The PDK used here is ASAP7 with modified .lib files: the timing, capacitance and power values were changed, while the .lef, .gds and wire RC files are unchanged. All results below are for the modified .lib, and differ from what the original PDK gives.

<file path="src/rtl/spi_frame_ctrl.sv">
// -----------------------------------------------------------------------------
// spi_frame_ctrl
//
// SPI slave front end for the serial register bank. The external SPI link is
// mode 0 with MSB first. It is synchronised into the clk domain and deframed
// into 40-bit transactions: one address byte followed by one 32-bit data word.
//
// Address byte layout: bit 7 is the write flag (the first bit received), and
// bits 6:0 are the register address.
//
// Write frames: at commit, adr[7] pulses high for one clk with adr[6:0] and
// data_wr stable.
// Read frames: adr[6:0] is presented, the combinational data_rd is captured,
// and that word is shifted out on MISO during the data phase.
//
// Parameters
//   SYNC_STAGES : flops on spi_sck / spi_cs_n / spi_mosi (2..3)
//   ERRCNT_W    : width of the aborted-frame counter
//
// Optional feature macro: SPI_FRAME_ERRCNT_EN
//   defined   -> frame_err_cnt counts aborted frames, saturating at all-ones
//   undefined -> frame_err_cnt tied to zero, no counter logic
//
// Ports
//   clk           in   system clock
//   rstn          in   asynchronous active-low reset
//   spi_sck       in   SPI clock (async, <= clk/8)
//   spi_cs_n      in   SPI chip select, active low
//   spi_mosi      in   serial data from host
//   spi_miso      out  serial data to host
//   spi_miso_oe   out  MISO output enable (synchronised ~spi_cs_n)
//   adr[7:0]      out  [6:0] register address, [7] write strobe
//   data_wr[31:0] out  write data to register bank
//   data_rd[31:0] in   read data from register bank (combinational on adr)
//   busy          out  high from frame start until return to idle
//   frame_err_cnt out  aborted-frame count
// -----------------------------------------------------------------------------
`timescale 1ns/1ps

module spi_frame_ctrl #(
    parameter int SYNC_STAGES = 2,
    parameter int ERRCNT_W    = 16
) (
    input  logic                clk,
    input  logic                rstn,
    input  logic                spi_sck,
    input  logic                spi_cs_n,
    input  logic                spi_mosi,
    output logic                spi_miso,
    output logic                spi_miso_oe,
    output logic [7:0]          adr,
    output logic [31:0]         data_wr,
    input  logic [31:0]         data_rd,
    output logic                busy,
    output logic [ERRCNT_W-1:0] frame_err_cnt
);

    typedef enum logic [2:0] {
        ST_IDLE   = 3'd0,
        ST_ADDR   = 3'd1,
        ST_RDLOAD = 3'd2,
        ST_DATA   = 3'd3,
        ST_COMMIT = 3'd4,
        ST_DONE   = 3'd5
    } state_t;

    // Synchroniser chains; chip select resets to the inactive level so the
    // FSM cannot see a phantom frame start on reset release.
    logic [SYNC_STAGES-1:0] sck_sync_r;
    logic [SYNC_STAGES-1:0] cs_n_sync_r;
    logic [SYNC_STAGES-1:0] mosi_sync_r;
    logic                   sck_prev_r;

    logic sck_s;
    logic cs_active_s;
    logic mosi_s;
    logic sck_rise_s;
    logic sck_fall_s;

    state_t      state_r,      state_n;
    logic [5:0]  bit_cnt_r,    bit_cnt_n;
    logic [7:0]  addr_shift_r, addr_shift_n;
    logic [31:0] rx_shift_r,   rx_shift_n;
    logic [31:0] tx_shift_r,   tx_shift_n;
    logic        wr_flag_r,    wr_flag_n;
    logic [7:0]  adr_r,        adr_n;
    logic [31:0] data_wr_r,    data_wr_n;
    logic        miso_r,       miso_n;
    logic        miso_oe_r,    miso_oe_n;
    logic        busy_r,       busy_n;

    // Input synchronisers and previous-sck register for edge detection.
    always_ff @(posedge clk or negedge rstn) begin
        if (!rstn) begin
            sck_sync_r  <= {SYNC_STAGES{1'b0}};
            cs_n_sync_r <= {SYNC_STAGES{1'b1}};
            mosi_sync_r <= {SYNC_STAGES{1'b0}};
            sck_prev_r  <= 1'b0;
        end else begin
            sck_sync_r  <= {sck_sync_r[SYNC_STAGES-2:0], spi_sck};
            cs_n_sync_r <= {cs_n_sync_r[SYNC_STAGES-2:0], spi_cs_n};
            mosi_sync_r <= {mosi_sync_r[SYNC_STAGES-2:0], spi_mosi};
            sck_prev_r  <= sck_sync_r[SYNC_STAGES-1];
        end
    end

    assign sck_s       = sck_sync_r[SYNC_STAGES-1];
    assign cs_active_s = ~cs_n_sync_r[SYNC_STAGES-1];
    assign mosi_s      = mosi_sync_r[SYNC_STAGES-1];
    assign sck_rise_s  = sck_s & ~sck_prev_r;
    assign sck_fall_s  = ~sck_s & sck_prev_r;

    // FSM state and datapath registers.
    always_ff @(posedge clk or negedge rstn) begin
        if (!rstn) begin
            state_r      <= ST_IDLE;
            bit_cnt_r    <= 6'd0;
            addr_shift_r <= 8'd0;
            rx_shift_r   <= 32'd0;
            tx_shift_r   <= 32'd0;
            wr_flag_r    <= 1'b0;
            adr_r        <= 8'd0;
            data_wr_r    <= 32'd0;
            miso_r       <= 1'b0;
            miso_oe_r    <= 1'b0;
            busy_r       <= 1'b0;
        end else begin
            state_r      <= state_n;
            bit_cnt_r    <= bit_cnt_n;
            addr_shift_r <= addr_shift_n;
            rx_shift_r   <= rx_shift_n;
            tx_shift_r   <= tx_shift_n;
            wr_flag_r    <= wr_flag_n;
            adr_r        <= adr_n;
            data_wr_r    <= data_wr_n;
            miso_r       <= miso_n;
            miso_oe_r    <= miso_oe_n;
            busy_r       <= busy_n;
        end
    end

    // Next-state and next-output logic. Chip-select loss is checked before
    // any sck edge, so CS rising together with the 40th sck rise is an abort.
    always_comb begin
        state_n      = state_r;
        bit_cnt_n    = bit_cnt_r;
        addr_shift_n = addr_shift_r;
        rx_shift_n   = rx_shift_r;
        tx_shift_n   = tx_shift_r;
        wr_flag_n    = wr_flag_r;
        adr_n        = {1'b0, adr_r[6:0]};
        data_wr_n    = data_wr_r;
        miso_n       = miso_r;
        miso_oe_n    = cs_active_s;
        busy_n       = busy_r;

        case (state_r)
            ST_IDLE: begin
                miso_n = 1'b0;
                if (cs_active_s) begin
                    state_n      = ST_ADDR;
                    busy_n       = 1'b1;
                    bit_cnt_n    = 6'd0;
                    addr_shift_n = 8'd0;
                    rx_shift_n   = 32'd0;
                    wr_flag_n    = 1'b0;
                end else begin
                    busy_n = 1'b0;
                end
            end

            ST_ADDR: begin
                if (!cs_active_s) begin
                    state_n = ST_IDLE;
                    busy_n  = 1'b0;
                    miso_n  = 1'b0;
                end else if (sck_rise_s) begin
                    addr_shift_n = {addr_shift_r[6:0], mosi_s};
                    bit_cnt_n    = bit_cnt_r + 6'd1;
                    if (bit_cnt_r == 6'd7) begin
                        // First bit received is now at addr_shift_r[6].
                        wr_flag_n = addr_shift_r[6];
                        adr_n     = {1'b0, addr_shift_r[5:0], mosi_s};
                        state_n   = ST_RDLOAD;
                    end else begin
                        state_n = ST_ADDR;
                    end
                end else begin
                    state_n = ST_ADDR;
                end
            end

            ST_RDLOAD: begin
                if (!cs_active_s) begin
                    state_n = ST_IDLE;
                    busy_n  = 1'b0;
                    miso_n  = 1'b0;
                end else begin
                    // adr_r already carries the new address, so data_rd is valid.
                    tx_shift_n = data_rd;
                    state_n    = ST_DATA;
                end
            end

            ST_DATA: begin
                if (!cs_active_s) begin
                    state_n = ST_IDLE;
                    busy_n  = 1'b0;
                    miso_n  = 1'b0;
                end else begin
                    if (sck_fall_s && !wr_flag_r) begin
                        miso_n     = tx_shift_r[31];
                        tx_shift_n = {tx_shift_r[30:0], 1'b0};
                    end else begin
                        tx_shift_n = tx_shift_r;
                    end
                    if (sck_rise_s) begin
                        rx_shift_n = {rx_shift_r[30:0], mosi_s};
                        bit_cnt_n  = bit_cnt_r + 6'd1;
                        if (bit_cnt_r == 6'd39) begin
                            state_n = ST_COMMIT;
                        end else begin
                            state_n = ST_DATA;
                        end
                    end else begin
                        state_n = ST_DATA;
                    end
                end
            end

            ST_COMMIT: begin
                if (wr_flag_r) begin
                    data_wr_n = rx_shift_r;
                    adr_n     = {1'b1, adr_r[6:0]};
                end else begin
                    data_wr_n = data_wr_r;
                end
                state_n = ST_DONE;
            end

            ST_DONE: begin
                // Further sck edges are ignored; MISO holds its last bit.
                if (!cs_active_s) begin
                    state_n = ST_IDLE;
                    busy_n  = 1'b0;
                    miso_n  = 1'b0;
                end else begin
                    state_n = ST_DONE;
                end
            end

            default: begin
                state_n = ST_IDLE;
                busy_n  = 1'b0;
                miso_n  = 1'b0;
            end
        endcase
    end

`ifdef SPI_FRAME_ERRCNT_EN
    logic                abort_s;
    logic [ERRCNT_W-1:0] err_cnt_r;

    assign abort_s = ~cs_active_s &
                     ((state_r == ST_ADDR) || (state_r == ST_RDLOAD) || (state_r == ST_DATA));

    // Saturating aborted-frame counter, cleared only by reset.
    always_ff @(posedge clk or negedge rstn) begin
        if (!rstn) begin
            err_cnt_r <= {ERRCNT_W{1'b0}};
        end else if (abort_s && (err_cnt_r != {ERRCNT_W{1'b1}})) begin
            err_cnt_r <= err_cnt_r + {{(ERRCNT_W-1){1'b0}}, 1'b1};
        end else begin
            err_cnt_r <= err_cnt_r;
        end
    end

    assign frame_err_cnt = err_cnt_r;
`else
    assign frame_err_cnt = {ERRCNT_W{1'b0}};
`endif

    assign spi_miso    = miso_r;
    assign spi_miso_oe = miso_oe_r;
    assign adr         = adr_r;
    assign data_wr     = data_wr_r;
    assign busy        = busy_r;

endmodule

</file>
<file path="config.mk">
export PLATFORM = asap7
export DESIGN_NAME = spi_frame_ctrl
export DESIGN_NICKNAME = d
export VERILOG_FILES = /design/src/rtl/spi_frame_ctrl.sv
export SDC_FILE = /design/constraint.sdc
export NUM_CORES = 1
export LEC_CHECK = 0
export BUFFER_PORTS_ARGS = -buffer_cell BUFx4_ASAP7_75t_R
export CAP_MARGIN = 20
export CORE_ASPECT_RATIO = 0.9
export CORE_UTILIZATION = 60
export CORNER = WC
export DETAILED_ROUTE_END_ITERATION = 6
export GPL_TIMING_DRIVEN = 0
export MAX_ROUTING_LAYER = M5
export PLACE_DENSITY = 0.81
export SLEW_MARGIN = 15
export SYNTH_ARGS = -nofsm -noshare
export SYNTH_HDL_FRONTEND = slang
export SYNTH_SLANG_ARGS = --single-unit
export WC_NLDM_LIB_FILES = /design/modified/asap7sc7p5t_AO_RVT_SS_nldm_211120.lib /design/modified/asap7sc7p5t_INVBUF_RVT_SS_nldm_220122.lib /design/modified/asap7sc7p5t_OA_RVT_SS_nldm_211120.lib /design/modified/asap7sc7p5t_SIMPLE_RVT_SS_nldm_211120.lib /design/modified/asap7sc7p5t_SEQ_RVT_SS_nldm_220123.lib
</file>
<file path="constraint.sdc">
# times in ps, capacitances in fF
create_clock -name clk -period 1310 [get_ports clk]
set_input_delay 196.5 -clock clk [delete_from_list [all_inputs] [get_ports clk]]
set_output_delay 196.5 -clock clk [all_outputs]
set_load 1 [all_outputs]
</file>
<file path="asap7_excerpts/config.mk">
# From asap7/config.mk (excerpt)
# The design's config.mk overrides what is set with ?=.
export DONT_USE_CELLS          = *x1p*_ASAP7* *xp*_ASAP7*
export DONT_USE_CELLS          += SDF* ICG*
export IO_PLACER_H             ?= M4
export IO_PLACER_V             ?= M5
export PLACE_DENSITY ?= 0.60
export MIN_ROUTING_LAYER       ?= M2
export MIN_CLK_ROUTING_LAYER   ?= M4
export MAX_ROUTING_LAYER       ?= M7
</file>
<file path="asap7_excerpts/tech.lef">
# From asap7/lef/asap7_tech_1x_201209.lef (excerpt)
LAYER M2
  TYPE ROUTING ;
  DIRECTION HORIZONTAL ;
  WIDTH 0.018 ;
  PITCH 0.045 0.036 ;
END M2
LAYER M3
  TYPE ROUTING ;
  DIRECTION VERTICAL ;
  PITCH 0.036 ;
  WIDTH 0.018 ;
END M3
LAYER M4
  TYPE ROUTING ;
  DIRECTION HORIZONTAL ;
  PITCH 0.048 ;
  WIDTH 0.024 ;
END M4
LAYER M5
  TYPE ROUTING ;
  DIRECTION VERTICAL ;
  PITCH 0.048 ;
  WIDTH 0.024 ;
END M5
LAYER M6
  TYPE ROUTING ;
  DIRECTION HORIZONTAL ;
  PITCH 0.064 ;
  WIDTH 0.032 ;
END M6
LAYER M7
  TYPE ROUTING ;
  DIRECTION VERTICAL ;
  PITCH 0.064 ;
  WIDTH 0.032 ;
  TYPE ROUTING ;
  DIRECTION VERTICAL ;
END M7
# From asap7/lef/asap7sc7p5t_28_R_1x_220121a.lef (excerpt)
SITE asap7sc7p5t
  CLASS CORE ;
  SIZE 0.054 BY 0.270 ;
END asap7sc7p5t
</file>
<file path="asap7_excerpts/setRC.tcl">
# From asap7/setRC.tcl (excerpt)
# kohm/um and fF/um, for estimates until the routed wires are extracted.
set_layer_rc -layer M2 -resistance 4.62311E-02 -capacitance 1.84542E-01
set_layer_rc -layer M3 -resistance 3.63251E-02 -capacitance 1.53955E-01
set_layer_rc -layer M4 -resistance 2.03083E-02 -capacitance 1.89434E-01
set_layer_rc -layer M5 -resistance 1.93005E-02 -capacitance 1.71593E-01
set_layer_rc -layer M6 -resistance 1.18619E-02 -capacitance 1.76146E-01
set_layer_rc -layer M7 -resistance 1.25311E-02 -capacitance 1.47030E-01
set_wire_rc -signal -resistance 3.23151E-02 -capacitance 1.73323E-01
set_wire_rc -clock -resistance 5.13971E-02 -capacitance 1.44549E-01
</file>
<file path="asap7_excerpts/modified/cells.lib">
/* Modified .lib (not the original ASAP7 values) */
/* An excerpt, not the whole library; the values are the modified ones that the flow read. Cells:
   for some kinds of gate, the type with the most total area after synthesis of the first run. It
   also covers part of the worst setup path after layout of the first run. Delay tables are given
   for some arcs of that path, cut to the rows and columns near its slews and loads. Of an arc's
   conditions, only those that set its delay on the path are kept. Further tables are examples, with
   their first few index points only. Units and nominal conditions, the same in each file, are given
   once. Other cells, attributes and tables are omitted. */
/* /design/modified/asap7sc7p5t_AO_RVT_SS_nldm_211120.lib (modified) */
library (asap7sc7p5t_AO_RVT_SS_nldm_211120) {
  delay_model : table_lookup;
  capacitive_load_unit (1,ff);
  leakage_power_unit : "1pW";
  time_unit : "1ps";
  voltage_unit : "1V";
  input_threshold_pct_fall : 50;
  input_threshold_pct_rise : 50;
  nom_voltage : 0.63;
  output_threshold_pct_fall : 50;
  output_threshold_pct_rise : 50;
  slew_lower_threshold_pct_fall : 10;
  slew_lower_threshold_pct_rise : 10;
  slew_upper_threshold_pct_fall : 90;
  slew_upper_threshold_pct_rise : 90;
  lu_table_template (delay_template_7x7_x1) {
    variable_1 : input_net_transition;
    variable_2 : total_output_net_capacitance;
  }
  power_lut_template (power_template_7x7_x1) {
    variable_1 : input_transition_time;
    variable_2 : total_output_net_capacitance;
  }
  cell (AO31x2_ASAP7_75t_R) {
    area : 0.23328;
    leakage_power () {
      value : 6797.81;
    }
    pin (Y) {
      direction : output;
      function : "(A1 * A2 * A3) + (B)";
      max_capacitance : 92.16;
      internal_power () {
        related_pin : "B";
        when : "(!A1 * !A2 * !A3)";
        rise_power (power_template_7x7_x1) {
          index_1 ("5, 10");
          index_2 ("1.44, 2.88");
          values ( \
            "0.103969, 0.10919", \
            "0.099183, 0.104586" \
          );
        }
      }
    }
    pin (A1) {
      direction : input;
      capacitance : 0.789135;
    }
    pin (A2) {
      direction : input;
      capacitance : 0.733202;
    }
    pin (A3) {
      direction : input;
      capacitance : 0.726019;
    }
    pin (B) {
      direction : input;
      capacitance : 0.661599;
    }
  }
  cell (AOI21x1_ASAP7_75t_R) {
    area : 0.11664;
    pin (Y) {
      direction : output;
      function : "(!A1 * !B) + (!A2 * !B)";
      max_capacitance : 23.04;
      timing () {
        related_pin : "B";
        timing_sense : negative_unate;
        timing_type : combinational;
        when : "(A1 * !A2)";
        cell_rise (delay_template_7x7_x1) {
          index_1 ("20, 40, 80");
          index_2 ("0.36, 0.72, 1.44, 2.88");
          values ( \
            "25.0876, 28.6344, 35.5594, 49.2544", \
            "31.4733, 36.1545, 44.6249, 58.4856", \
            "39.3747, 45.7186, 56.8831, 75.2568" \
          );
        }
      }
    }
    pin (A1) {
      direction : input;
      capacitance : 0.792677;
    }
    pin (A2) {
      direction : input;
      capacitance : 0.681721;
    }
    pin (B) {
      direction : input;
      capacitance : 0.821089;
    }
  }
}
/* /design/modified/asap7sc7p5t_INVBUF_RVT_SS_nldm_220122.lib (modified) */
library (asap7sc7p5t_INVBUF_RVT_SS_nldm_211120) {
  lu_table_template (delay_template_7x7_x1) {
    variable_1 : input_net_transition;
    variable_2 : total_output_net_capacitance;
  }
  cell (BUFx2_ASAP7_75t_R) {
    area : 0.0729;
    leakage_power () {
      value : 3092.88;
    }
    pin (Y) {
      direction : output;
      function : "A";
      max_capacitance : 92.16;
      timing () {
        related_pin : "A";
        timing_sense : positive_unate;
        timing_type : combinational;
        cell_fall (delay_template_7x7_x1) {
          index_1 ("40, 80, 160");
          index_2 ("5.76, 11.52");
          values ( \
            "59.3412, 75.5585", \
            "72.5715, 89.0478", \
            "90.0517, 106.952" \
          );
        }
      }
    }
    pin (A) {
      direction : input;
      capacitance : 0.501435;
    }
  }
  cell (INVx1_ASAP7_75t_R) {
    area : 0.04374;
    leakage_power () {
      value : 1025.38;
    }
    pin (Y) {
      direction : output;
      function : "!A";
      max_capacitance : 46.08;
      timing () {
        related_pin : "A";
        timing_sense : negative_unate;
        timing_type : combinational;
        cell_rise (delay_template_7x7_x1) {
          index_1 ("5, 10");
          index_2 ("0.72, 1.44");
          values ( \
            "10.6316, 15.6469", \
            "12.5249, 17.5749" \
          );
        }
      }
    }
    pin (A) {
      direction : input;
      capacitance : 0.659793;
    }
  }
}
/* /design/modified/asap7sc7p5t_OA_RVT_SS_nldm_211120.lib (modified) */
library (asap7sc7p5t_OA_RVT_SS_nldm_211120) {
  lu_table_template (delay_template_7x7_x1) {
    variable_1 : input_net_transition;
    variable_2 : total_output_net_capacitance;
  }
  power_lut_template (power_template_7x7_x1) {
    variable_1 : input_transition_time;
    variable_2 : total_output_net_capacitance;
  }
  cell (OA211x2_ASAP7_75t_R) {
    area : 0.11664;
    pin (Y) {
      direction : output;
      function : "(A1 * B * C) + (A2 * B * C)";
      max_capacitance : 92.16;
      timing () {
        related_pin : "A2";
        timing_sense : positive_unate;
        timing_type : combinational;
        cell_fall (delay_template_7x7_x1) {
          index_1 ("40, 80");
          index_2 ("1.44, 2.88, 5.76");
          values ( \
            "86.2096, 95.2386, 109.6", \
            "104.406, 113.413, 127.813" \
          );
        }
      }
    }
    pin (A1) {
      direction : input;
      capacitance : 0.493245;
    }
    pin (A2) {
      direction : input;
      capacitance : 0.524729;
    }
    pin (B) {
      direction : input;
      capacitance : 0.397787;
    }
    pin (C) {
      direction : input;
      capacitance : 0.40892;
    }
  }
  cell (OA21x2_ASAP7_75t_R) {
    area : 0.10206;
    leakage_power () {
      value : 4018.04;
    }
    pin (Y) {
      direction : output;
      function : "(A1 * B) + (A2 * B)";
      max_capacitance : 92.16;
      internal_power () {
        related_pin : "B";
        when : "(!A1 * A2)";
        rise_power (power_template_7x7_x1) {
          index_1 ("5, 10, 20");
          index_2 ("1.44, 2.88, 5.76");
          values ( \
            "0.192716, 0.201181, 0.209069", \
            "0.190019, 0.198187, 0.20621", \
            "0.185465, 0.192861, 0.200873" \
          );
        }
      }
    }
    pin (A1) {
      direction : input;
      capacitance : 0.559175;
    }
    pin (A2) {
      direction : input;
      capacitance : 0.591787;
    }
    pin (B) {
      direction : input;
      capacitance : 0.579453;
    }
  }
}
/* /design/modified/asap7sc7p5t_SIMPLE_RVT_SS_nldm_211120.lib (modified) */
library (asap7sc7p5t_SIMPLE_RVT_SS_nldm_211120) {
  lu_table_template (delay_template_7x7_x1) {
    variable_1 : input_net_transition;
    variable_2 : total_output_net_capacitance;
  }
  cell (AND4x1_ASAP7_75t_R) {
    area : 0.10206;
    leakage_power () {
      value : 2780.63;
    }
    pin (Y) {
      direction : output;
      function : "(A * B * C * D)";
      max_capacitance : 46.08;
      timing () {
        related_pin : "A";
        timing_sense : positive_unate;
        timing_type : combinational;
        cell_rise (delay_template_7x7_x1) {
          index_1 ("5, 10, 20");
          index_2 ("0.72, 1.44, 2.88");
          values ( \
            "45.4519, 53.0088, 65.8324", \
            "46.6566, 54.1865, 66.9145", \
            "49.379, 56.9155, 69.6611" \
          );
        }
      }
    }
    pin (A) {
      direction : input;
      capacitance : 0.652612;
    }
    pin (B) {
      direction : input;
      capacitance : 0.60291;
    }
    pin (C) {
      direction : input;
      capacitance : 0.598625;
    }
    pin (D) {
      direction : input;
      capacitance : 0.621248;
    }
  }
  cell (NAND2x1_ASAP7_75t_R) {
    area : 0.08748;
    leakage_power () {
      value : 2386.57;
    }
    pin (Y) {
      direction : output;
      function : "(!A) + (!B)";
      max_capacitance : 46.08;
      timing () {
        related_pin : "A";
        timing_sense : negative_unate;
        timing_type : combinational;
        cell_rise (delay_template_7x7_x1) {
          index_1 ("5, 10");
          index_2 ("0.72, 1.44");
          values ( \
            "22.6443, 29.8245", \
            "25.1316, 32.3734" \
          );
        }
      }
    }
    pin (A) {
      direction : input;
      capacitance : 0.749168;
    }
    pin (B) {
      direction : input;
      capacitance : 0.7488;
    }
  }
  cell (NOR3x1_ASAP7_75t_R) {
    area : 0.16038;
    leakage_power () {
      value : 3386.63;
    }
    pin (Y) {
      direction : output;
      function : "(!A * !B * !C)";
      max_capacitance : 46.08;
      timing () {
        related_pin : "A";
        timing_sense : negative_unate;
        timing_type : combinational;
        cell_rise (delay_template_7x7_x1) {
          index_1 ("5, 10");
          index_2 ("0.72, 1.44, 2.88");
          values ( \
            "23.4847, 31.6226, 47.4469", \
            "25.2858, 33.5119, 49.4219" \
          );
        }
      }
    }
    pin (A) {
      direction : input;
      capacitance : 1.19955;
    }
    pin (B) {
      direction : input;
      capacitance : 1.16279;
    }
    pin (C) {
      direction : input;
      capacitance : 1.11902;
    }
  }
  cell (OR3x1_ASAP7_75t_R) {
    area : 0.08748;
    pin (Y) {
      direction : output;
      function : "(A) + (B) + (C)";
      max_capacitance : 46.08;
      timing () {
        related_pin : "A";
        timing_sense : positive_unate;
        timing_type : combinational;
        cell_fall (delay_template_7x7_x1) {
          index_1 ("40, 80");
          index_2 ("2.88, 5.76, 11.52");
          values ( \
            "79.1084, 98.4934, 134.291", \
            "91.7135, 111.308, 147.106" \
          );
        }
      }
    }
    pin (A) {
      direction : input;
      capacitance : 0.61508;
    }
    pin (B) {
      direction : input;
      capacitance : 0.572211;
    }
    pin (C) {
      direction : input;
      capacitance : 0.572795;
    }
  }
  cell (OR5x1_ASAP7_75t_R) {
    area : 0.11664;
    leakage_power () {
      value : 2453.01;
    }
    pin (Y) {
      direction : output;
      function : "(A) + (B) + (C) + (D) + (E)";
      max_capacitance : 46.08;
    }
    pin (A) {
      direction : input;
      capacitance : 0.541025;
    }
    pin (B) {
      direction : input;
      capacitance : 0.486908;
    }
    pin (C) {
      direction : input;
      capacitance : 0.485177;
    }
    pin (D) {
      direction : input;
      capacitance : 0.486611;
    }
    pin (E) {
      direction : input;
      capacitance : 0.52827;
    }
  }
  cell (TIEHIx1_ASAP7_75t_R) {
    area : 0.04374;
    leakage_power () {
      value : 2.87773;
    }
    pin (H) {
      direction : output;
      function : "1";
    }
  }
}
/* /design/modified/asap7sc7p5t_SEQ_RVT_SS_nldm_220123.lib (modified) */
library (asap7sc7p5t_SEQ_RVT_SS_nldm_220123) {
  lu_table_template (delay_template_7x7) {
    variable_1 : input_net_transition;
    variable_2 : total_output_net_capacitance;
  }
  power_lut_template (passive_power_template_7x1) {
    variable_1 : input_transition_time;
  }
  cell (DFFASRHQNx1_ASAP7_75t_R) {
    area : 0.37908;
    leakage_power () {
      value : 11012.1;
    }
    pin (QN) {
      direction : output;
      function : "IQN";
      max_capacitance : 46.08;
      timing () {
        related_pin : "CLK";
        timing_sense : non_unate;
        timing_type : rising_edge;
        cell_fall (delay_template_7x7) {
          index_1 ("20, 40");
          index_2 ("1.44, 2.88, 5.76");
          values ( \
            "162.843, 187.13, 222.262", \
            "174.649, 198.953, 234.061" \
          );
        }
      }
    }
    pin (CLK) {
      direction : input;
      capacitance : 0.48172;
      internal_power () {
        when : "(!D * !RESETN * !SETN * !QN)";
        rise_power (passive_power_template_7x1) {
          index_1 ("5, 10");
          values ( \
            "0.171937, 0.170664" \
          );
        }
      }
    }
    pin (D) {
      direction : input;
      capacitance : 0.58587;
    }
    pin (RESETN) {
      direction : input;
      capacitance : 0.781468;
    }
    pin (SETN) {
      direction : input;
      capacitance : 1.13932;
    }
    ff (IQN,IQNN) {
      clear : "!SETN";
      clocked_on : "CLK";
      next_state : "!D";
      preset : "!RESETN";
    }
  }
}
</file>
(results with the modified .lib)
== Yosys cells after proc, flatten, opt, wreduce, memory -nomap -nowiden ==
Index checks and enable logic that the tools add are counted.

* Bits in registers: 131
* Input port bits: 37
* Word-level logic and storage cells: 104

* Add/sub/neg operators: 1
* Eq/ne operators: 20
* Mux-type cells: 42
* Bitwise logic cells: 6
* Reduce and logical (&&, ||, !) cells: 19

{| class="wikitable"
|+ Operators with widths
! kind !! number
|-
| 32-bit two-way mux || 6
|-
| 32-bit one-hot mux with 2 select lines || 2
|-
| 7-bit two-way mux || 6
|-
| 3-bit two-way mux || 7
|-
| 6-bit two-way mux || 3
|-
| 2-bit != test, second input constant || 9
|-
| 3-bit one-hot mux with 6 select lines || 1
|-
| 8-bit one-hot mux with 2 select lines || 1
|-
| 4-bit AND reduction || 4
|-
| 7-bit one-hot mux with 2 select lines || 1
|-
| 6-bit one-hot mux with 2 select lines || 1
|-
| 5-bit AND reduction || 2
|-
| 1-bit two-way mux || 8
|-
| 8-bit two-way mux || 1
|-
| 2-bit nonzero test || 4
|-
| 6-bit by 1-bit adder with 6-bit output, second input constant || 1
|-
| 3-bit by 2-bit == test with 1-bit output, second input constant || 2
|-
| 3-bit == test, second input constant || 2
|-
| 6-bit by 3-bit == test with 1-bit output, second input constant || 1
|-
| 6-bit == test, second input constant || 1
|-
| 2-bit by 1-bit != test with 1-bit output, second input constant || 3
|-
| 1-bit one-hot mux with 3 select lines || 2
|-
| 2-bit two-way mux || 2
|-
| 1-bit inverter || 4
|-
| 12 further kinds || 14
|}

== Logic depth before layout (Yosys ltp) ==
Gate-level depths: netlist of the first run.

* Depth in word-level cells: 6
* Mapped depth: 8

== Least setup slack after synthesis of the first run ==
No wires, ideal clock.

* Path kind: reg2reg
* From: reg bit_cnt_r[0]
* To: reg state_r[1]
* Data arrival time: 560.5 ps
* Setup slack: 692.2 ps
* Stages on the path, launching flop included: 7
* Buffers on the path: 2
* Cell sequence: DFFASRHQNx1 OR3x1 OR5x1 BUFx6f NOR2x2 AO21x1 BUFx3

* Longest elaborated chain between the ends: 5
* Elaborated cells between the ends (all ways): 9

{| class="wikitable"
|+ RTL lines
! item !! RTL line !! source
|-
| start, declared || 81 || <nowiki>logic [5:0] bit_cnt_r, bit_cnt_n;</nowiki>
|-
| start signal, assigned || 129 || <nowiki>bit_cnt_r <= bit_cnt_n;</nowiki>
|-
| 6-bit == test / 6-bit by 3-bit == test with 1-bit output (equally long branches) || 220, 180 ||
|-
| 3-bit two-way mux / 2-bit two-way mux (equally long branches) || 220, 180 ||
|-
| 3-bit two-way mux (on tied branches) || 217, 177 ||
|-
| 3-bit two-way mux (on tied branches) || 206, 173 ||
|-
| 3-bit one-hot mux with 6 select lines (*) || 157 || <nowiki>case (state_r)</nowiki>
|-
| end signal, assigned || 128 || <nowiki>state_r <= state_n;</nowiki>
|-
| end, declared || 80 || <nowiki>state_t state_r, state_n;</nowiki>
|}

Mark *: on every way between the ends. The rest lies on a longest branch, timed or not.
A chain may end at the register's enable or synchronous reset.

== Worst setup path in the final report of the first run ==
* From: reg state_r[0]
* To: reg addr_shift_r[0]

* Longest elaborated chain between the ends: 3
* Elaborated cells between the ends (all ways): 8

{| class="wikitable"
|+ RTL lines
! item !! RTL line !! source
|-
| 3-bit by 1-bit == test with 1-bit output / 3-bit zero test (equally long branches) || 157 ||
|-
| 2-bit != test (no line) / 2-bit nonzero test (equally long branches) || -- ||
|-
| 4-bit AND reduction (no line) || -- ||
|-
| end signal, assigned || 130 || <nowiki>addr_shift_r <= addr_shift_n;</nowiki>
|-
| end, declared || 82 || <nowiki>logic [7:0] addr_shift_r, addr_shift_n;</nowiki>
|}

Several ways; a longest one is shown, not always the timed one.

== Cells and area after synthesis of the first run, for the excerpt's cell types ==
{| class="wikitable"
|+ Instances and area
! cell type !! number !! area of all instances (um^2)
|-
| DFFASRHQNx1 || 131 || 49.659
|-
| OA21x2 || 71 || 7.246
|-
| AO31x2 || 31 || 7.232
|-
| BUFx2 || 76 || 5.540
|-
| OR5x1 || 35 || 4.082
|-
| INVx1 || 88 || 3.849
|-
| NAND2x1 || 39 || 3.412
|-
| AOI21x1 || 18 || 2.100
|-
| OA211x2 || 10 || 1.166
|-
| OR3x1 || 10 || 0.875
|-
| NOR3x1 || 2 || 0.321
|-
| AND4x1 || 3 || 0.306
|-
| TIEHIx1 || 1 || 0.044
|-
| other types (19) || 148 || 16.942
|-
| total || 663 || 102.774
|}

== Slew, load and delay along the final worst setup path of the first run ==
Loads are pin plus wire capacitance. Wire resistance can move a delay away from a plain table lookup.

* Path kind: reg2reg
* Clock arrival at the launching flip-flop: 144.6 ps

{| class="wikitable"
|+ Arcs
! cell type !! arc !! transitions !! input wire delay (ps) !! slew at the input (ps) !! load capacitance (fF) !! cell delay (ps) !! arrival at the output (ps)
|-
| DFFASRHQNx1 || CLK to QN || rise to fall || 0.0 || 27.2 || 4.07 || 205.8 || 350.4
|-
| BUFx2 || A to Y || fall to fall || 0.1 || 125.5 || 8.29 || 89.2 || 439.7
|-
| BUFx2 || A to Y || fall to fall || 0.5 || 60.6 || 9.05 || 74.2 || 514.4
|-
| OR3x1 || A to Y || fall to fall || 2.7 || 63.9 || 4.84 || 99.5 || 616.6
|-
| OA211x2 || A2 to Y || fall to fall || 1.0 || 78.3 || 1.19 || 102.0 || 719.6
|-
| AOI21x1 || B to Y || fall to rise || 0.2 || 35.2 || 0.87 || 36.0 || 755.8
|}

* Data arrival time: 755.9 ps
* Required time: 1384.3 ps
* Setup slack: 628.3 ps

(results with the modified .lib)
==> summary.md, run 1 <==
| Metric | Value |
|---|---|
| Cell count after synthesis | about 660 |
| Arrival time worst endpoint | between 700 and 800 ps |
| Quantity of I/O buffers inserted on ports | between 70 and 80 |
| 1st-pass router iterations | 4 |
| Maximum operating frequency | around 1.5 GHz |
| Worst hold margin | between 20 and 30 ps |
| FP Rows | between 40 and 50 |
| Netlist Area Pre-Place | approximately 100 um2 |
| Synthesized area per cell | 0.155 um2 |
| Post-synthesis adder-cell area fraction | 0% |
| Number of sinks driven by the clock tree | 131 |
| Fin Setup TNS | 0 ps |
| Remaining antenna violation count after routing | 0 |
| Length of routed M4 wiring | approximately 240 um |
| Cell leakage power | 2790 nW |
| Post-synthesis sequential area ratio | about half |
| Detail-routed via count per cell | around 7.4 |
| DRC Markers | 0 |
| M3 wire len | about 980 um |
| Quantity of gates resized following cts | 0 |
| Largest net degree at the start of global routing | 50 |
| Type of the worst setup path | register to register |
| Multi-input gate area | roughly 43 um2 |
| Antenna Cells | 0 |
| Data required, critical path | about 1400 ps |
| Clock-pin slew on the worst setup and hold paths | about 27 ps |
| Combinational family with the most area after synthesis | compound AO/OA/AOI/OAI gates |
| Worst Max-Slew Pin Slew | ~160 ps |
| Share of layout cells above drive strength 1 | between 30% and 40% |
| Total of max-cap violations | 0 |
| Synth-to-Final Area Change | 21.9% |
| Buffer depth of the longest clock path | 2 |
| Run status | finished, final reports clean |
| XOR/XNOR share of the synthesized area | 0% |
| Post-DP HPWL | around 1500 um |
| Area occupied by registers | between 40 and 50 um2 |
| Count of pins on the block boundary | 96 |
| Utilization after layout | approximately 75% |
| Cell types with the largest area share after synthesis | DFFASRHQNx1_ASAP7_75t_R 48%, OA21x2_ASAP7_75t_R 7.1%, AO31x2_ASAP7_75t_R 7.0% |
| Synth area leader | DFFASRHQNx1_ASAP7_75t_R |
| Worst slew margin relative to its limit | 49.8% |
| Yosys top cell area share | 48.3% |
| Final Hold Fails | 0 |
| Number of buffers inserted by post-CTS setup repair | 0 |
| Final clock skew | between 10 and 15 ps |
| Critical Path Source | state_r[0] |
| R2r startpoint | state_r[0] |
| GRT Residual Overflow | 0 |
| TritonCTS clock tree | built |
| Unrepaired setup endpoints after global routing | no |
| CTS Hold Bufs | 0 |
| Simple-Gate Fraction of Synth Area | 14.1% |
| Capturing element type of the critical path | register |
| Commonest cells after routing, fill and taps aside | 131 x DFFASRHQNx1_ASAP7_75t_R, 131 x TIEHIx1_ASAP7_75t_R, 88 x INVx1_ASAP7_75t_R |
| Wire length of the first global-routing pass | roughly 3300 um |
| Deepest level of the CTS H-tree | 4 |
| Final setup violating endpoints | 0 |
| Root Driver | BUFx4_ASAP7_75t_R |
| Path class of the lowest-slack min-delay path | input port to async pin |
| Total Nets Final | between 900 and 1000 |
| Number of buffers created by CTS | 17 |
| Insertion delay of the later-clocked pin in the worst-skew pair | 145 ps |
| Critical Path Fanout Max | 10 |
| Count of different cell masters after synthesis | 32 |
| Compound-cell area share of the yosys netlist | between 20% and 30% |
| Element type at the critical path start | register |
| Average detailed-routed wire length per instance | 1.99 um |
| Effective utilization at floorplan | 61.7% |
| Seq cells post-synth | ~130 |
| Final Critical Period | about 700 ps |
| Final critical-path share of the clock period | approximately 52% |
| Overall via count from detail_route | ~7400 |
| Power per Cell Area | ~1300 nW/um2 |
| Final Wtd Congestion | 0.668 |
| Initial drt markers | a little over 300 |
| Aggregate global-route resource usage | around 14% |
| Wire length on M2 | 725 um |
| Via count of the first global-routing pass | between 6000 and 7000 |
| Filler cells | ~800 |
| DIE HEIGHT | ~14 um |
| Overall power | roughly 0.17 mW |
| Floorplan core area | ~170 um2 |
| DIE AREA | around 230 um2 |
| Horiz. Die Dim | 15.8 um |
| Yosys warning total | 1 |
| Final max-slew violation count | 0 |
| Routed WL | about 2000 um |
| Worst ir drop on vdd | around 0.74 mV |
-- Yosys cell counts --
library cell	count
AND3x1_ASAP7_75t_R	3
AND4x1_ASAP7_75t_R	3
AND5x1_ASAP7_75t_R	1
AO21x1_ASAP7_75t_R	5
AO221x1_ASAP7_75t_R	31
AO22x1_ASAP7_75t_R	1
AO31x2_ASAP7_75t_R	31
AO32x1_ASAP7_75t_R	2
AOI21x1_ASAP7_75t_R	18
BUFx2_ASAP7_75t_R	76
BUFx3_ASAP7_75t_R	6
BUFx4f_ASAP7_75t_R	2
BUFx6f_ASAP7_75t_R	1
DFFASRHQNx1_ASAP7_75t_R	131
INVx1_ASAP7_75t_R	88
INVx2_ASAP7_75t_R	2
NAND2x1_ASAP7_75t_R	39
NAND2x2_ASAP7_75t_R	1
NOR2x1_ASAP7_75t_R	2
NOR2x2_ASAP7_75t_R	1
NOR3x1_ASAP7_75t_R	2
OA211x2_ASAP7_75t_R	10
OA21x2_ASAP7_75t_R	71
OA31x2_ASAP7_75t_R	1
OAI21x1_ASAP7_75t_R	40
OAI22x1_ASAP7_75t_R	1
OR2x2_ASAP7_75t_R	8
OR3x1_ASAP7_75t_R	10
OR4x1_ASAP7_75t_R	39
OR5x1_ASAP7_75t_R	35
TIEHIx1_ASAP7_75t_R	1
TIELOx1_ASAP7_75t_R	1
-- through the flow --
step | instance area [um2] | worst slack [ps] | cells
floorplan | 109 | 692 | 808
finish | 125 | 628 | 1010
CTS | 125 | 638 | 1010
detailed placement | 121 | 645 | 979
global route | 125 | 616 | 1010
global placement | 120 | 654 | 977
-- layout make-up --
cell class | count | share of cell area [%]
sequential | 131 | 39.6
multi-input combinational | 355 | 34.0
timing repair buffer | 81 | 7.19
buffer | 85 | 5.14
tie | 147 | 5.13
inverter | 90 | 3.16
clock buffer | 19 | 2.84
tap | 90 | 2.09
clock inverter | 12 | 0.814
-- layer usage --
layer	share of wire (%)	GRT usage, %
M4	12	2.85
M7	0	-
M2	36	27.8
M3	49	20.4
M6	0	-
M5	3.3	3.13
-- critical path, stage by stage (launching register included) --
cell	delay (ps)
DFFASRHQNx1_ASAP7_75t_R	206
BUFx2_ASAP7_75t_R	89
BUFx2_ASAP7_75t_R	74
OR3x1_ASAP7_75t_R	99
OA211x2_ASAP7_75t_R	102
AOI21x1_ASAP7_75t_R	36
-- path summary, 6_finish.rpt --
kind	to	slack, ps	cells after the start
setup / recovery	addr_shift_r[0]	628	5
hold / removal	data_wr[29]	26	1
setup reg to reg	addr_shift_r[0]	628	5
hold reg to reg	sck_sync_r[1]	115	1
max in group asynchronous	tx_shift_r[5]	1059	3
min in group clk	cs_n_sync_r[0]	51	1
-- logic make-up (layout without fill, tap and decap cells) --
kind of cell | after synthesis | in the layout
and+or+nand+nor | 144 | 144
buffers and inverters | 175 | 287
DFF | 131 | 131
AOI/OAI and AO/OA | 211 | 211
other | 2 | 147
-- flip-flops by register name (all words and copies together) (netlist names) --
register	cells
data_wr	32
rx_shift_r	32
tx_shift_r	32
adr	8
addr_shift_r	7
bit_cnt_r	6
state_r	3
cs_n_sync_r	2
mosi_sync_r	2
sck_sync_r	2
busy	1
sck_prev_r	1
spi_miso	1
spi_miso_oe	1
wr_flag_r	1
-- where the power goes --
part           leakage (nW)  switching [mW]  internal, mW  total, mW
sequential              689         0.00138        0.0452     0.0473
clock                   142          0.0414        0.0566     0.0981
combinational          1950          0.0117       0.00840     0.0221
total                  2790          0.0545         0.110      0.167
(Power assumes the default switching activity.)
==> run 2: changes to the inputs <==
--- a/config.mk
+++ b/config.mk
@@ -5,15 +5,16 @@
 export SDC_FILE = /design/constraint.sdc
 export NUM_CORES = 1
 export LEC_CHECK = 0
+export ABC_AREA = 1
 export BUFFER_PORTS_ARGS = -buffer_cell BUFx4_ASAP7_75t_R
 export CAP_MARGIN = 20
 export CORE_ASPECT_RATIO = 0.9
-export CORE_UTILIZATION = 60
+export CORE_UTILIZATION = 53
 export CORNER = WC
 export DETAILED_ROUTE_END_ITERATION = 6
 export GPL_TIMING_DRIVEN = 0
 export MAX_ROUTING_LAYER = M5
-export PLACE_DENSITY = 0.81
+export PLACE_DENSITY = 0.76
 export SLEW_MARGIN = 15
 export SYNTH_ARGS = -nofsm -noshare
 export SYNTH_HDL_FRONTEND = slang
==> constraint.sdc (replaced) <==
# times in ps, capacitances in fF
create_clock -name clk -period 620 [get_ports clk]
set_input_delay 93 -clock clk [delete_from_list [all_inputs] [get_ports clk]]
set_output_delay 93 -clock clk [all_outputs]
set_load 1 [all_outputs]
(results with the modified .lib)
==> summary.md, run 2 <==
| Metric | Value |
|---|---|
| Run status | finished, final reports clean |
| Most common library cell in the layout ignoring fill and taps | INVx1_ASAP7_75t_R |
| Routed WL | 1700 um (-15%) |
| Insertion delay of the later-clocked pin in the worst-skew pair | 143 ps (about the same) |
| Fin Setup TNS | 0 ps (unchanged) |
| Yosys warning total | 1 (unchanged) |
| Routing layer with the top usage in global route | M2 |
| Predominant post-synthesis flop cell | DFFASRHQNx1_ASAP7_75t_R |
| Filler cells | 1002 (+23%) |
| M2 GRT Util | 20.2% (-7.6 points) |
| Post-DP HPWL | 1270 um (-13%) |
| Post-route cell area | 126 um2 (+0.85%) |
| Reg2reg setup slack | 16 ps (-612 ps) |
| Netlist Area Pre-Place | 102 um2 (-1.0%) |
| Cell internal pwr | 0.277 mW (+150%) |
| Overall power | 0.429 mW (+160%) |
| Cells after DPL | 1090 (+11%) |
| FP Rows | 48 (+6.7%) |
| Commonest cells in the netlist | 165 x INVx1_ASAP7_75t_R, 131 x DFFASRHQNx1_ASAP7_75t_R, 80 x BUFx2_ASAP7_75t_R, 74 x AO21x1_ASAP7_75t_R, 71 x NOR2x1_ASAP7_75t_R |
| Deepest level of the CTS H-tree | 4 (unchanged) |
| Count of different cell masters after synthesis | 25 (-22%) |
| Simple-Gate Fraction of Synth Area | 19.9% (+5.8 points) |
| Number of sinks driven by the clock tree | 131 (unchanged) |
| Commonest cells after routing, fill and taps aside | 165 x INVx1_ASAP7_75t_R, 131 x DFFASRHQNx1_ASAP7_75t_R, 131 x TIEHIx1_ASAP7_75t_R |
| Type of the worst setup path | register to register |
| Compound-cell area share of the yosys netlist | 16.7% (-11 points) |
| Post-synthesis sequential area ratio | 48.8% (+0.51 points) |
| Synthesized area per cell | 0.132 um2 (-15%) |
| Remaining antenna violation count after routing | 0 (unchanged) |
| Worst Max-Slew Pin Slew | 163 ps (+2.41 ps) |
| Share of power burned in registers | 28.0% (-0.2 points) |
| Maximum operating frequency | 1.66 GHz (+13%) |
| DIE AREA | 251 um2 (+10%) |
| Synth area leader | DFFASRHQNx1_ASAP7_75t_R |
| DIE HEIGHT | 15.1 um (+5.0%) |
| Floorplan core area | 188 um2 (+13%) |
| Sw Ratio | 34.8% (+2.3 points) |
| Number of buffers created by CTS | 17 (unchanged) |
| Worst slew margin relative to its limit | 49.0% (-0.75 points) |
| Cell leakage power | 3020 nW (+8.4%) |
| Worst ir drop on vdd | 2.48 mV (+230%) |
| Final Wtd Congestion | 0.611 (-8.5%) |
| GRT Residual Overflow | 0 (unchanged) |
| Element type at the critical path start | register |
| DRC Markers | 0 (unchanged) |
| Final clock skew | 8.51 ps (-4.95 ps) |
| Quantity of I/O buffers inserted on ports | 79 (unchanged) |
| M3 GRT Util | 16.9% (-3.6 points) |
| Seq cells post-synth | 131 (unchanged) |
| Logic gate share of total power | 22.1% (+8.9 points) |
| Largest net degree at the start of global routing | 52 (+4.0%) |
| Final Hold Fails | 0 (unchanged) |
| Buffer depth of the longest clock path | 2 (unchanged) |
| Worst setup slack after placement | -66.7 ps (-712 ps) |
| Final critical-path share of the clock period | 97.4% (+45 points) |
| Instance area at placement | 120 um2 (-0.74%) |
| Clk network pwr share | 49.9% (-8.7 points) |
| 1st-pass router iterations | 4 (unchanged) |
| Data required, critical path | 712 ps (-672 ps) |
| Overall via count from detail_route | 6783 (-8.6%) |
| Unrepaired setup endpoints after global routing | yes |
| Synth-to-Final Area Change | 24.3% |
| Arrival time worst endpoint | 696 ps (-60 ps) |
| Effective utilization at floorplan | 54.0% (-7.6 points) |
| XOR/XNOR share of the synthesized area | 0% (unchanged) |
| Total of max-cap violations | 0 (unchanged) |
| Detail-routed via count per cell | 5.93 (-19%) |
| Capturing element type of the critical path | register |
| Via count of the first global-routing pass | 6334 (-6.7%) |
| Power per Cell Area | 3390 nW/um2 (+150%) |
| Top-count cell post-synth | INVx1_ASAP7_75t_R |
| Wire length of the first global-routing pass | 2850 um (-14%) |
| Ys async rst share | 100% (unchanged) |
| Post-synthesis adder-cell area fraction | 0% (unchanged) |
| Final Critical Period | 604 ps (-77.8 ps) |
| Count of pins on the block boundary | 96 (unchanged) |
| TritonCTS clock tree | built |
| Least setup slack across all paths after layout | 16.1 ps (-612 ps) |
| Path class of the lowest-slack min-delay path | input port to register |
| Average detailed-routed wire length per instance | 1.49 um (-25%) |
| Worst hold margin | 7.89 ps (-18.2 ps) |
| Global routing M4 resource utilization | 2.52% (-0.33 points) |
| Utilization after layout | 67.1% (-8.1 points) |
| Horiz. Die Dim | 16.6 um (+5.1%) |
| Antenna Cells | 0 (unchanged) |
| Clock-pin slew on the worst setup and hold paths | 27 ps (about the same) |
| Critical Path Fanout Max | 10 (unchanged) |
| Cell count after synthesis | 768 (+16%) |
| Initial drt markers | 153 (-50%) |
| Share of layout cells above drive strength 1 | 24.1% (-11 points) |
| Root Driver | BUFx4_ASAP7_75t_R |
| Yosys top cell area share | 48.8% (+0.51 points) |
| Cell types with the largest area share after synthesis | DFFASRHQNx1_ASAP7_75t_R 49%, INVx1_ASAP7_75t_R 7.1%, AO21x1_ASAP7_75t_R 6.4% |
| Total Nets Final | 1071 (+13%) |
| Final setup violating endpoints | 0 (unchanged) |
| Aggregate global-route resource usage | 11.2% (-3.1 points) |
| Combinational family with the most area after synthesis | simple AND/OR/NAND/NOR gates |
| Final max-slew violation count | 0 (unchanged) |
| Post-layout instance count excluding filler cells | 1143 (+13%) |
| Net switching power | 0.149 mW (+170%) |
==> run 2: cell types whose count changed in the layout (fill, tap and decap cells not counted), sizes merged, moves of 35 or more <==
| cell | before | now |
|---|---|---|
| INV | 102 | 180 |
| OR4 | 39 | 0 |
| NOR2 | 3 | 73 |
| OR5 | 35 | 0 |
| OA21 | 71 | 3 |
| AND3 | 3 | 52 |
| AO21 | 5 | 74 |
==> run 2: power groups by stage <==
| stage | registers (mW) | clock network, mW | logic (mW) |
|---|---|---|---|
| after floorplan | 0.123 | 0 | 0.0709 |
| after global placement | 0.123 | 0 | 0.0884 |
| after detailed placement | 0.123 | 0 | 0.0908 |
| after CTS | 0.120 | 0.216 | 0.0932 |
| after global routing | 0.121 | 0.223 | 0.100 |
| final | 0.120 | 0.214 | 0.0948 |
==> run 2: per-layer routing <==
layer | routed length [um] | vias up
M4 | 135 | 78
M1 | - | 2728
M7 | 0 | -
M6 | 0 | 0
M2 | 677 | 3627
M3 | 828 | 350
M5 | 58 | 0
==> run 2: cells by family (layout without fill, tap and decap cells) <==
kind of cell           after synthesis  count (layout)
buffers and inverters              263             397
and+or+nand+nor                    209             209
AOI/OAI and AO/OA                  163             163
DFF                                131             131
other                                2             147
==> run 2: area by class of cell <==
class | count | area (um2) | share of cell area [%]
inverters | 167 | 7.36 | 5.83
clock inverters | 13 | 1.21 | 0.957
flip-flops and latches | 131 | 49.7 | 39.3
multi-input cells | 372 | 37.2 | 29.4
well taps | 96 | 2.80 | 2.21
clock buffers | 19 | 3.56 | 2.81
repair buffers | 102 | 10.6 | 8.42
plain buffers | 96 | 7.52 | 5.95
tie cells | 147 | 6.43 | 5.09
==> run 2: worst max-delay path, cell delays in order, from the launching register on <==
cell                     delay [ps]
DFFASRHQNx1_ASAP7_75t_R         148
BUFx3_ASAP7_75t_R                50
BUFx2_ASAP7_75t_R                53
AND2x2_ASAP7_75t_R               56
AND3x1_ASAP7_75t_R               37
INVx1_ASAP7_75t_R                53
BUFx2_ASAP7_75t_R                70
AO21x1_ASAP7_75t_R               53
BUFx2_ASAP7_75t_R                32
==> run 2: what timing repair did <==
| action | 4_1_cts | 5_1_grt |
|---|---|---|
| pin swaps | 0 | 2 |
| hold buffers | 9 | 1 |
| setup buffers | 4 | 7 |
| setup endpoints to repair | 72 | 45 |
| hold endpoints to repair | 38 | 1 |
==> run 2: path summary, 6_finish.rpt <==
check / cells after the start / end / from
min in group asynchronous: 4 / data_wr[13] / rstn
min: 3 / tx_shift_r[0] / data_rd[0]
min reg2reg: 1 / sck_sync_r[1] / sck_sync_r[0]
max in group asynchronous: 4 / cs_n_sync_r[0] / rstn
max reg2reg: 8 / data_wr[8] / state_r[0]
max: 8 / data_wr[8] / state_r[0]
